## src/rtl/uart_tx_queue_pkg.sv

```systemverilog
// Shared UART types: transmitter and transmit-queue state encodings.
// Imported by the queue and its FIFO.
package uart_tx_queue_pkg;

  typedef enum logic [1:0] {
    TIdle,
    TStart,
    TData,
    TStop
  } TxState;

  typedef enum logic [1:0] {
    QStart,
    QIdle,
    QWait
  } TxQState;

  localparam int ByteW = 8;

endpackage

```

## src/rtl/uart_tx_queue_byte_fifo.sv

```systemverilog
// Power-of-two byte FIFO with registered count, full, empty and
// a sticky overflow flag; asynchronous read port.
module byte_fifo
  import uart_tx_queue_pkg::*;
#(
  parameter int DEPTH = 16
) (
  input  logic                     sourceClk,
  input  logic                     reset,
  input  logic                     wr_en,
  input  logic [ByteW-1:0]         wr_data,
  input  logic                     rd_en,
  output logic [ByteW-1:0]         rd_data,
  output logic                     full,
  output logic                     empty,
  output logic [$clog2(DEPTH):0]   count,
  output logic                     overflow
);

  localparam int AW = $clog2(DEPTH);
  localparam int CW = AW + 1;

  logic [ByteW-1:0] mem [DEPTH];
  logic [AW-1:0]    wr_ptr;
  logic [AW-1:0]    rd_ptr;
  logic [CW-1:0]    count_nxt;
  logic             push;
  logic             pop;

  // full/empty are pre-edge values, so a push into a full queue is
  // dropped even when a pop happens on the same edge
  assign push    = wr_en && !full;
  assign pop     = rd_en && !empty;
  assign rd_data = mem[rd_ptr];

  always_comb begin
    count_nxt = count;
    if (push && !pop)
      count_nxt = count + CW'(1);
    else if (pop && !push)
      count_nxt = count - CW'(1);
  end

  always_ff @(posedge sourceClk) begin
    if (reset && push)
      mem[wr_ptr] <= wr_data;
  end

  always_ff @(posedge sourceClk) begin
    if (!reset) begin
      wr_ptr   <= '0;
      rd_ptr   <= '0;
      count    <= '0;
      full     <= 1'b0;
      empty    <= 1'b1;
      overflow <= 1'b0;
    end else begin
      if (push)
        wr_ptr <= wr_ptr + AW'(1);
      if (pop)
        rd_ptr <= rd_ptr + AW'(1);
      count <= count_nxt;
      full  <= (count_nxt == CW'(DEPTH));
      empty <= (count_nxt == '0);
      if (wr_en && full)
        overflow <= 1'b1;
    end
  end

endmodule

```

## src/rtl/uart_tx_queue.sv

```systemverilog
// Transmit queue: buffers bytes and issues them one at a time to the
// UART transmitter with an active-low tx_en pulse.
module uart_tx_queue
  import uart_tx_queue_pkg::*;
#(
  parameter int DEPTH = 16
) (
  input  logic                   sourceClk,
  input  logic                   reset,
  input  logic                   wr_en,
  input  logic [ByteW-1:0]       wr_data,
  output logic                   full,
  output logic                   empty,
  output logic [$clog2(DEPTH):0] count,
  output logic                   overflow,
  output logic                   busy,
  output logic                   tx_en,
  output logic [ByteW-1:0]       tx_byte,
  input  logic                   tx_complete
);

  TxQState          state;
  logic             start_cnt;
  logic             issue;
  logic [ByteW-1:0] rd_data;

  assign issue = (state == QIdle) && !empty;

  byte_fifo #(
    .DEPTH (DEPTH)
  ) u_fifo (
    .sourceClk (sourceClk),
    .reset     (reset),
    .wr_en     (wr_en),
    .wr_data   (wr_data),
    .rd_en     (issue),
    .rd_data   (rd_data),
    .full      (full),
    .empty     (empty),
    .count     (count),
    .overflow  (overflow)
  );

  always_ff @(posedge sourceClk) begin
    if (!reset) begin
      state     <= QStart;
      start_cnt <= 1'b0;
      tx_en     <= 1'b1;
      tx_byte   <= '0;
      busy      <= 1'b0;
    end else begin
      tx_en <= 1'b1;
      unique case (state)
        // give the transmitter two cycles to leave its own reset
        QStart: begin
          start_cnt <= ~start_cnt;
          if (start_cnt)
            state <= QIdle;
        end
        QIdle: begin
          if (!empty) begin
            tx_en   <= 1'b0;
            tx_byte <= rd_data;
            busy    <= 1'b1;
            state   <= QWait;
          end
        end
        QWait: begin
          if (tx_complete) begin
            busy  <= 1'b0;
            state <= QIdle;
          end
        end
        default: state <= QStart;
      endcase
    end
  end

endmodule

```

## config.mk

```make
export PLATFORM = ihp-sg13g2
export DESIGN_NAME = uart_tx_queue
export DESIGN_NICKNAME = d
export VERILOG_FILES = /design/src/rtl/uart_tx_queue_pkg.sv /design/src/rtl/uart_tx_queue_byte_fifo.sv /design/src/rtl/uart_tx_queue.sv
export SDC_FILE = /design/constraint.sdc
export NUM_CORES = 1
export LEC_CHECK = 0
export CAP_MARGIN = 20
export CORE_MARGIN = 20
export CORE_UTILIZATION = 56
export DETAILED_ROUTE_END_ITERATION = 7
export DONT_BUFFER_PORTS = 1
export GPL_ROUTABILITY_DRIVEN = 0
export GPL_TIMING_DRIVEN = 0
export PLACE_DENSITY = 0.78
export SLEW_MARGIN = 10
export SYNTH_ARGS = -nofsm -noshare
export SYNTH_HDL_FRONTEND = slang
export SYNTH_SLANG_ARGS = --single-unit
```

## constraint.sdc

```tcl
create_clock -name sourceClk -period 1.1 [get_ports sourceClk]
set_input_delay 0.055 -clock sourceClk [delete_from_list [all_inputs] [get_ports sourceClk]]
set_output_delay 0.055 -clock sourceClk [all_outputs]
set_load 0.03 [all_outputs]
```

# == Word level (Yosys, flattened, before mapping) ==
# Memory sizes are Yosys's and may differ from the RTL's. A register that Yosys moved wholly into a read port is not among the register bits.
# Index checks and enable logic that the tools add are counted.
# word_totals
reg_bits,21
latch_bits,0
ram_bits,128
mem_bits_ro,0
input_bits,12
output_inout_bits,18
wordCells,54
n_memories,1
# classes
n_addsub,4
multipliers,0
div_mod_pow,0
order_cmp,0
n_eq_ne,6
shifts,0
n_mux,12
n_bitwise,2
n_reduce_logical,19
# memory_table
memory,words,word_bits,rd,rd_clocked_by_memory_dff,wr,line,source
u_fifo.mem,16,8,1,1,1,uart_tx_queue_byte_fifo.sv:23,logic [ByteW-1:0] mem [DEPTH];
# op_table
op,count
two-way mux 5 bit,2
"adder 4 x 1 -> 4 bit, second input constant",2
logical AND 1 bit,7
two-way mux 2 bit,3
"!= test 2 bit, second input constant",3
one-hot mux 2 bit (3 select lines),1
AND reduction 3 bit,2
"adder 5 x 1 -> 5 bit, second input constant",1
"equality test 5 bit, second input constant",1
logical NOT 1 bit,5
logical NOT 5 bit,1
two-way mux 1 bit,5
"subtractor 5 x 1 -> 5 bit, second input constant",1
AND reduction 2 bit,2
"equality test 2 x 1 -> 1 bit, second input constant",1
"equality test 2 bit, second input constant",1
logical NOT 2 bit,1
NOT 1 bit,2
one-hot mux 1 bit (2 select lines),1
nonzero test 2 bit,1

# == Longest topological paths before layout ==
# Gate-level depths: netlist (run 1).
# logic_depth
ltp_word,7
depth_mapped,6
ltp_nobuf,5

# == Hierarchy ==
# From an unflattened synthesis (run 1), not the netlist that was laid out.
# unflattened
hier_cells,541
area_unflattened_um2,13565.6
# by_module_without_submodules
module,n_inst,cells_per_inst,area_per_inst_um2,seq_area_each_um2
byte_fifo,1,481,12493.3,7250.3
uart_tx_queue,1,60,1072.3,636.9

# == Worst setup path before layout (run 1) ==
# Ideal clock, no wire load.
# synth_timing
path_kind,register -> register
startpoint,reg u_fifo.full
endpoint,mem u_fifo.mem[10][0]
setup_time_ns,0.122
t_arrival_ns,1.067
t_required_ns,0.978
slack_ns,-0.089
path_stages_with_launch,7
path_buffers,2
period_less_slack_ns,1.189
path_cell_list,dfrbpq_1 > nor2b_2 > buf_8 > nand4_1 > nor2_2 > buf_8 > mux2_1
# synth_between
elab_chain_len,5
# synth_rtl
item,line,source
start: declaration,uart_tx_queue_byte_fifo.sv:14,"output logic full,"
start signal: assignment,uart_tx_queue_byte_fifo.sv:63,full <= (count_nxt == CW'(DEPTH));
logical NOT 1 bit,uart_tx_queue_byte_fifo.sv:32,assign push = wr_en && !full;
logical AND 1 bit,uart_tx_queue_byte_fifo.sv:32,
logical AND 1 bit,uart_tx_queue_byte_fifo.sv:45,if (reset && push)
two-way mux 1 bit,uart_tx_queue_byte_fifo.sv:45,
two-way mux 1 bit (not written as such),uart_tx_queue_byte_fifo.sv:46,mem[wr_ptr] <= wr_data;
end: declaration,uart_tx_queue_byte_fifo.sv:23,
# Every way passes these cells.

# == Worst setup path in the final report (run 1) ==
# layout_timing
startpoint,reg u_fifo.full
endpoint,mem u_fifo.mem[7][0]
# The elaborated chain is that of the path after synthesis.

==> impl_metrics.toml, run 1 <==
[outcome]
status = "finished with violations"
violations = "fanout limit, setup timing"

[sta]
period_needed_ps = 1240
hold_viol_final = 0
rsz0062_at_grt = "yes"
relSlewSlack_pct = 87.1
fin_skew_ps = 13.2
report.final.slew_viol_count = 0
fmax_mhz = 805
min_period_over_period_pct = 113
holdWs_ps = 143
final-setup-viol-count = 139
tightest_slew_ps = 323
setup_ws_ps = -143
drv_fanout = 1

[global_route]
grtUsagemetal2_pct = 23.1
grt_pass1_vias = 5079
grt-ovfl-total = 0
use_metal3_pct = 14.2
grt_pass1_wl_um = 39100
top_usage_layer = "Metal2"
grt_start_max_net_pins = 17
grt_util_metal4_pct = 0.403
grt_usage_pct = 9.15
grt_antenna_before_repair = 0

[worst_setup_path]
cp.required_ps = 1340
crit_fanout = 8
start_kind = "flop"
path_buf_inv = 4
critPathCaptureType = "flop"
path_cells = "nor2b_2 > buf_8 > buf_16 > nand4_1 > buf_4 > nor2_2 > buf_8 > mux2_1"
worstSetupEndpoint = "u_fifo.mem[7][0]$_DFFE_PP_"
critPathSlowestCell = "dfrbpq_2"
max_stage_delay_ps = 230
arrival_ps = 1480
ff2ff_setup_slack_ps = -140
worstReg2RegStart = "u_fifo.full$_SDFF_PN0_"
regToRegEndpoint = "u_fifo.mem[7][0]$_DFFE_PP_"
critPathMostFrequentCell = "buf_8"
r2r_cells = 8
crit_type = "flop to flop"
timing.critical_path.max_delay_family = "buffers and inverters"
crit_cells = 8
critPathLaunch = "u_fifo.full$_SDFF_PN0_"

[finish]
finalNetCount = 785
multiInputGateArea_um2 = 5180
diodes = 0
area_growth_pct = 28.7
nFillCells = 866
final_cells = 775
drive_gt1_share_pct = 20.3
final_util_pct = 74.3
design_area_um2 = 17500
seq_area_um2 = 7700

[synth]
synth_area_leader_cell = "dfrbpq_1"
synth_flop_cell = "dfrbpq_1"
synth_comb_area_leader = "multiplexers"
ys_seq_elements = 157
synth_mux_area_share_pct = 28.6
synthXorXnorAreaFrac_pct = 1.50
postSynthAreaPerCell_um2 = 26.8
synth-compound-area-share_pct = 1.55
synth_area_um2 = 13600
yosys_warnings = 1
post-synth-top-count-cell = "dfrbpq_1"
yosysTopAreaCellShare_pct = 56.7
yosys.area_share.simple_pct = 5.57
synth.distinct_cells = 30
yosys-top-cells-count = "dfrbpq_1 (157), mux2_1 (130), mux4_1 (40)"
synthTopCellsByArea = "dfrbpq_1 (57%), mux2_1 (17%), mux4_1 (11%)"
yosysSeqAreaShare_pct = 56.7
netlist_instances = 507

[clocking]
cts_tree = "done"
htreeDepth = 5
root_buffer = "buf_8"
clk_latency_ps = 370
ctsLongestPathBuffers = 3
clkSlewWorstSetupHoldPaths_ps = 30
cts_buffers = 49
clock-sinks = 157

[floorplan]
num_io_pins = 30
die_area_um2 = 38300
core-area_um2 = 23500
die_x_um = 196
start_util_pct = 57.7
rows = 40
die_height_um = 196
tapCellCount = 0

[min_path]
hold_path_class = "primary input to flop"

[placement]
post_dp_cell_area_um2 = 14900
dp.cells = 686
io_buffers = 0
dpl.hpwl_um = 17100
dp_slack_ps = -581

[drt]
viasPerCell = 6.14
totalWireLength_um = 26600
drc = 0
wire_per_inst_um = 34.3
drtAntennaViolNets = 0
drt_first_iter_violations = 276
num_vias = 4762
drt_first_pass_iters = 4

[flow_run]
cap_violations = 0

[pwr]
power_leakage_nw = 541
peakVddDrop_mv = 22.3
powerDensity_nw_per_um2 = 943
==> worst register-to-register path, stage delays in order (launching register included) <==
cell and delay, ps:
dfrbpq_2 230, nor2b_2 100, buf_8 100, buf_16 70, nand4_1 120, buf_4 130, nor2_2 70, buf_8 110
mux2_1 180
==> layout by cell type, fill, tap and decap left out, types with 6 or more instances in the layout <==
cell type	count
a21oi_2	6
nor2_2	10
nand2_2	6
dlygate4sd1_1	8
buf_16	25
mux4_1	40
xor2_1	6
nand2_1	16
buf_2	10
mux2_1	129
dfrbpq_2	7
nand3_1	6
dfrbpq_1	150
buf_1	30
nor2b_2	6
a21oi_1	10
dlygate4sd3_1	11
buf_4	20
nor2_1	16
inv_1	8
buf_8	58
xnor2_1	8
tiehi	157
==> flip-flops by register name, indices dropped and copies added (netlist names) <==
name             count
u_fifo.wr_ptr        4
u_fifo.count         5
busy                 1
u_fifo.rd_ptr        4
u_fifo.full          1
start_cnt            1
tx_en                1
state                2
u_fifo.mem         128
tx_byte              8
u_fifo.empty         1
u_fifo.overflow      1
==> metrics by stage <==
step | power, W | setup TNS (ps)
floorplan | 0.00968 | -532
global placement | 0.00991 | -21280
detailed placement | 0.0100 | -49110
CTS | 0.0164 | -10390
global route | 0.0169 | -22630
finish | 0.0165 | -11030
==> cell type report <==
class / count / area share, %
plain buffers: 51 / 5.56
clock buffers: 50 / 8.65
clock inverters: 3 / 0.0935
inverters: 6 / 0.197
multi-input cells: 290 / 29.6
flip-flops and latches: 157 / 44.1
tie cells: 157 / 6.52
repair buffers: 61 / 5.23
==> how the worst min path moves through the flow <==
stage	from	to	slack (ps)	cells after the start
3_3_place_gp	wr_en	u_fifo.overflow$_SDFFE_PN0P_	180	2
5_1_grt	wr_en	u_fifo.wr_ptr[0]$_SDFFE_PN0P_	120	6
3_5_place_dp	wr_en	u_fifo.overflow$_SDFFE_PN0P_	190	2
2_1_floorplan	wr_en	u_fifo.overflow$_SDFFE_PN0P_	170	2
6_report	wr_en	u_fifo.wr_ptr[0]$_SDFFE_PN0P_	140	6
4_1_cts	wr_data[0]	u_fifo.mem[9][0]$_DFFE_PP_	-110	2
==> metal layers <==
| metal | wire length, um | vias to the layer above |
|---|---|---|
| Metal1 | - | 2375 |
| Metal2 | 14000 | 2242 |
| Metal3 | 11400 | 145 |
| Metal4 | 1120 | 0 |
| Metal5 | 0 | - |
==> cells by family (layout without fill, tap and decap cells) <==
group / Yosys count / after routing
AOI/OAI and AO/OA: 22 / 22
muxes: 170 / 170
other: 1 / 157
buffers and inverters: 59 / 171
and+or+nand+nor: 84 / 84
DFF: 157 / 157
xor gates and xnor gates: 14 / 14
==> power by group <==
| group | switching, W | total [W] | internal, W |
|---|---|---|---|
| clock | 0.00195 | 0.00628 | 0.00433 |
| sequential | 0.000313 | 0.00877 | 0.00846 |
| combinational | 0.000610 | 0.00143 | 0.000823 |
==> repair_timing <==
action                                 in CTS  in global routing
setup buffers                              23                  4
pin swaps                                  13                 19
endpoints found under the hold margin      59                  6
setup endpoints to repair                 146                147
hold buffers                               10                  1
gates resized for setup                    70                 28
Note: power is estimated with default switching activity, not from simulation.
==> inputs of run 2 (changes only) <==
GPL_TIMING_DRIVEN = default   (was 0)
==> run 2 against run 1 <==
  * The run still ends with fanout limit, setup timing unresolved
  * Clock power decreased by 0.6%
  * Sequential share of layout area increased by 0.97 points
  * Core utilization decreased by 1.7 points
  * Worst setup slack improved by 28 ps
  * Critical endpoint is now u_fifo.mem[13][5]$_DFFE_PP_
==> impl_metrics.toml, run 2 (synthesized netlist as in run 1, its figures left out) <==
[min_path]
hold_path_class = "primary input to flop"

[finish]
drive_gt1_share_pct = 17.8
layout_commonest_cell = "tiehi"
layout.cells.most_common_list = "tiehi (157), dfrbpq_1 (155), mux2_1 (130)"
final_cells = 765
top_regs = "u_fifo.mem: 128 flops, tx_byte: 8 flops, u_fifo.count: 5 flops"
area_growth_pct = 25.8
diodes = 0
final_util_pct = 72.6
finalNetCount = 775
regMostFlops = "u_fifo.mem"
largest_reg_flops = 128
nFillCells = 901

[floorplan]
start_util_pct = 57.7
rows = 40
num_io_pins = 30
die_height_um = 196
tapCellCount = 0
die_area_um2 = 38300
die_x_um = 196
core-area_um2 = 23500

[global_route]
grt-ovfl-total = 0
grt_usage_pct = 8.17
grt_pass1_wl_um = 35500
grt_pass1_vias = 4816
grt_start_max_net_pins = 17
grt_antenna_before_repair = 0

[drt]
drt_first_pass_iters = 4
num_vias = 4490
drc = 0
totalWireLength_um = 23700
drtAntennaViolNets = 0
wire_per_inst_um = 31.0
drt_first_iter_violations = 202
viasPerCell = 5.87

[placement]
dp.cells = 680
io_buffers = 0
dpl.hpwl_um = 16300

[pwr]
total_power_w = 0.0163
powerDensity_nw_per_um2 = 955
peakVddDrop_mv = 36.3
power_leakage_nw = 553

[sta]
fin_skew_ps = 4.74
relSlewSlack_pct = 84.9
report.final.slew_viol_count = 0
tightest_slew_ps = 379
hold_viol_final = 0
fin_tns_setup_ps = -6760
rsz0062_at_grt = "yes"
min_period_over_period_pct = 110
period_needed_ps = 1210
drv_fanout = 4
final-setup-viol-count = 129
fmax_mhz = 823
setup_ws_ps = -115

[worst_setup_path]
max_stage_delay_ps = 180
crit_type = "flop to flop"
cp.required_ps = 1350
crit_fanout = 5
critPathCaptureType = "flop"
critPathSlowestCell = "dfrbpq_2"
path_cells = "nor2b_2 > buf_2 > buf_2 > nand4_1 > buf_4 > nor2_2 > buf_8 > mux2_1"
path_buf_inv = 4
timing.critical_path.max_delay_family = "buffers and inverters"
start_kind = "flop"
arrival_ps = 1470
critPathMostFrequentCell = "buf_2"

[clocking]
cts_tree = "done"
ctsLongestPathBuffers = 3
clk_latency_ps = 370
clkSlewWorstSetupHoldPaths_ps = 30
clock-sinks = 157
htreeDepth = 5
cts_buffers = 49
root_buffer = "buf_8"

[flow_run]
cap_violations = 0

[outcome]
violations = "fanout limit, setup timing"
status = "finished with violations"
run 2: changes by cell type in the layout (fill, tap and decap cells not counted), sizes merged:
cell	previous run	this run
dlygate4sd1	8	0
buf	143	141
run 2: stage by stage:
stage / worst slack [ps] / hold slack, ps / cell area [um2]
finish: -115 / 11.3 / 17100
global route: -168 / 11.4 / 17100
CTS: -75.9 / -207 / 16800
detailed placement: -73.5 / 134 / 15000
global placement: -33.0 / 131 / 15000
floorplan: -7.67 / 175 / 14700
run 2: layer usage:
| metal | track usage (%) | wire [um] | part of all wire (%) | vias to the layer above |
|---|---|---|---|---|
| Metal5 | 0 | 0 | 0 | - |
| Metal4 | 0.184 | 535 | 2.3 | 0 |
| Metal3 | 12.6 | 10400 | 44 | 79 |
| Metal2 | 20.8 | 12800 | 54 | 2058 |
| Metal1 | - | - | - | 2353 |
run 2: path summary, 6_finish.rpt:
path	startpoint	slack, ps	cells after the start	endpoint
setup reg to reg	u_fifo.full$_SDFF_PN0_	-110	8	u_fifo.mem[13][5]$_DFFE_PP_
hold reg to reg	u_fifo.mem[4][4]$_DFFE_PP_	320	1	u_fifo.mem[4][4]$_DFFE_PP_
setup / recovery	u_fifo.full$_SDFF_PN0_	-110	8	u_fifo.mem[13][5]$_DFFE_PP_
hold / removal	wr_en	10	5	u_fifo.count[1]$_SDFF_PN0_
run 2: final cells by class:
class	count	area (um2)	area share, %
flip-flops and latches	157	7690	45.1
repair buffers	102	1530	8.97
inverters	6	32.7	0.191
clock inverters	3	16.3	0.0956
multi-input cells	290	5150	30.1
tie cells	157	1140	6.67
clock buffers	50	1510	8.85
run 2: what timing repair did:
action,4_1_cts,5_1_grt
setup buffers,2,9
hold buffers,8,3
pin swaps,1,8
endpoints found under the hold margin,136,48
setup endpoints to repair,88,146
resized for setup,11,25
run 2: worst min-delay path: stages:
cell	delay, ps
nand2b_2	40
a21oi_2	50
a21oi_1	100
xnor2_1	80
nor2_1	30
run 2: power by group:
group	switching, W	internal (W)
registers	0.000267	0.00845
clock network	0.00192	0.00433
logic	0.000611	0.000732
total	0.00279	0.0135
==> inputs of run 3 (changes only) <==
--- a/config.mk
+++ b/config.mk
@@ -12,4 +12,5 @@
 export DONT_BUFFER_PORTS = 1
 export GPL_ROUTABILITY_DRIVEN = 0
+export HOLD_SLACK_MARGIN = 0.02
 export PLACE_DENSITY = 0.78
 export SLEW_MARGIN = 10
==> constraint.sdc (replaced) <==
create_clock -name sourceClk -period 1.1 [get_ports sourceClk]
set_input_delay 0 -clock sourceClk [delete_from_list [all_inputs] [get_ports sourceClk]]
set_output_delay 0 -clock sourceClk [all_outputs]
set_load 0.03 [all_outputs]
==> run 3 against run 2 <==
  * Combinational power about the same
  * Critical path type unchanged
  * Critical endpoint unchanged
  * Fmax down 0.43%
  * The flow still finishes with violations (fanout limit, setup timing)
  * Design area unchanged
  * Wire length up 0.31%
==> impl_metrics.toml, run 3 (synthesized netlist as in run 1, its figures left out) <==
[outcome]
status = "finished with violations"
violations = "fanout limit, setup timing"

[pwr]
peakVddDrop_mv = 36.3
p_int_w = 0.0135
switching_share_pct = 17.1
power.share.clock_pct = 38.3
p_comb_share_pct = 8.3
p_switching_w = 0.00279
powerDensity_nw_per_um2 = 955
power_leakage_nw = 553
total_power_w = 0.0163
seqPwrFrac_pct = 53.5

[drt]
drt_first_iter_violations = 208
wl_metal4_um = 503
dr_wl_metal3_um = 10400
totalWireLength_um = 23800
wire_per_inst_um = 31.1
wl_metal2_um = 12900
num_vias = 4527
viasPerCell = 5.92
drtAntennaViolNets = 0
drt_first_pass_iters = 4
drc = 0

[clocking]
root_buffer = "buf_8"
cts_tree = "done"
clock-sinks = 157
cts_buffers = 49
clk_latency_ps = 370
ctsLongestPathBuffers = 3
htreeDepth = 5
clkSlewWorstSetupHoldPaths_ps = 30

[worst_setup_path]
crit_type = "flop to flop"
crit_fanout = 5
cp.required_ps = 1350
ff2ff_setup_slack_ps = -120
start_kind = "flop"
critPathCaptureType = "flop"
r2r_cells = 8
regToRegEndpoint = "u_fifo.mem[13][5]$_DFFE_PP_"
critPathLaunch = "u_fifo.full$_SDFF_PN0_"
worstReg2RegStart = "u_fifo.full$_SDFF_PN0_"
worstSetupEndpoint = "u_fifo.mem[13][5]$_DFFE_PP_"
arrival_ps = 1470

[finish]
diodes = 0
layout.cells.most_common_list = "tiehi (157), dfrbpq_1 (155), mux2_1 (130)"
regMostFlops = "u_fifo.mem"
top_regs = "u_fifo.mem: 128 flops, tx_byte: 8 flops, u_fifo.count: 5 flops"
layout_commonest_cell = "tiehi"
area_growth_pct = 25.8
drive_gt1_share_pct = 17.8
finalNetCount = 775
final_util_pct = 72.6
largest_reg_flops = 128

[sta]
fmax_mhz = 820
setup_ws_ps = -120
drv_fanout = 4
relSlewSlack_pct = 85.2
report.final.slew_viol_count = 0
holdWs_ps = 51.9
rsz0062_at_grt = "yes"
period_needed_ps = 1220
hold_viol_final = 0
tightest_slew_ps = 371
final-setup-viol-count = 125
min_period_over_period_pct = 111
fin_skew_ps = 4.52

[global_route]
grt_antenna_before_repair = 0
grt_pass1_vias = 4822
grt_pass1_wl_um = 35600
grt_start_max_net_pins = 17
grt_usage_pct = 8.18
grt-ovfl-total = 0

[placement]
dp_slack_ps = -73.5
io_buffers = 0
dpl.hpwl_um = 16300

[min_path]
hold_path_class = "primary input to flop"

[floorplan]
core-area_um2 = 23500
die_area_um2 = 38300
num_io_pins = 30
die_height_um = 196
start_util_pct = 57.7
die_x_um = 196
rows = 40
tapCellCount = 0

[flow_run]
cap_violations = 0
run 3: cell type report:
cell class / count / area, um2
sequential: 157 / 7690
clock inverter: 3 / 16.3
inverter: 6 / 32.7
multi-input combinational: 290 / 5150
clock buffer: 50 / 1510
timing repair buffer: 102 / 1530
tie: 157 / 1140
fill: 901 / 6440
run 3: what timing repair did:
| action | CTS | global route |
|---|---|---|
| hold endpoints to repair | 157 | 48 |
| pin swaps | 1 | 8 |
| resized for setup | 11 | 25 |
| setup endpoints to repair | 88 | 146 |
| hold buffers | 8 | 3 |
| setup buffers | 2 | 9 |
run 3: power by group through the flow:
stage | registers (W) | clock network [W] | logic [W]
2_1_floorplan | 0.00872 | 0 | 0.000966
6_report | 0.00872 | 0.00624 | 0.00135
4_1_cts | 0.00871 | 0.00628 | 0.00124
5_1_grt | 0.00876 | 0.00655 | 0.00145
3_5_place_dp | 0.00877 | 0 | 0.00117
3_3_place_gp | 0.00875 | 0 | 0.00114
run 3: how the worst min path moves through the flow:
stage	cells after the start	slack, ps	endpoint	start
CTS	1	-260	u_fifo.mem[1][2]$_DFFE_PP_	wr_data[2]
global route	5	50	u_fifo.wr_ptr[0]$_SDFFE_PN0P_	wr_en
detailed placement	1	80	tx_en$_SDFF_PN1_	reset
global placement	1	80	u_fifo.empty$_SDFF_PN1_	reset
finish	5	50	u_fifo.wr_ptr[0]$_SDFFE_PN0P_	wr_en
floorplan	2	120	u_fifo.overflow$_SDFFE_PN0P_	wr_en
run 3: critical path: stages, from the launching register on:
cell and delay (ps):
dfrbpq_2 180, nor2b_2 80, buf_2 110, buf_2 80, nand4_1 120, buf_4 130, nor2_2 120, buf_8 120
mux2_1 160
run 3: metal layers:
metal   share of wire [%]  vias up  GRT usage, %
Metal1                  -     2354             -
Metal2                 54     2087          20.9
Metal3                 44       86          12.7
Metal4                2.1        0         0.184
Metal5                  0        -             0
run 3: stage by stage:
stage | area, um2 | instances | TNS (ps)
2_1_floorplan | 14700 | 663 | -532
3_3_place_gp | 15000 | 680 | -269
3_5_place_dp | 15000 | 680 | -1510
4_1_cts | 16800 | 743 | -4100
5_1_grt | 17100 | 765 | -14900
6_report | 17100 | 765 | -8050
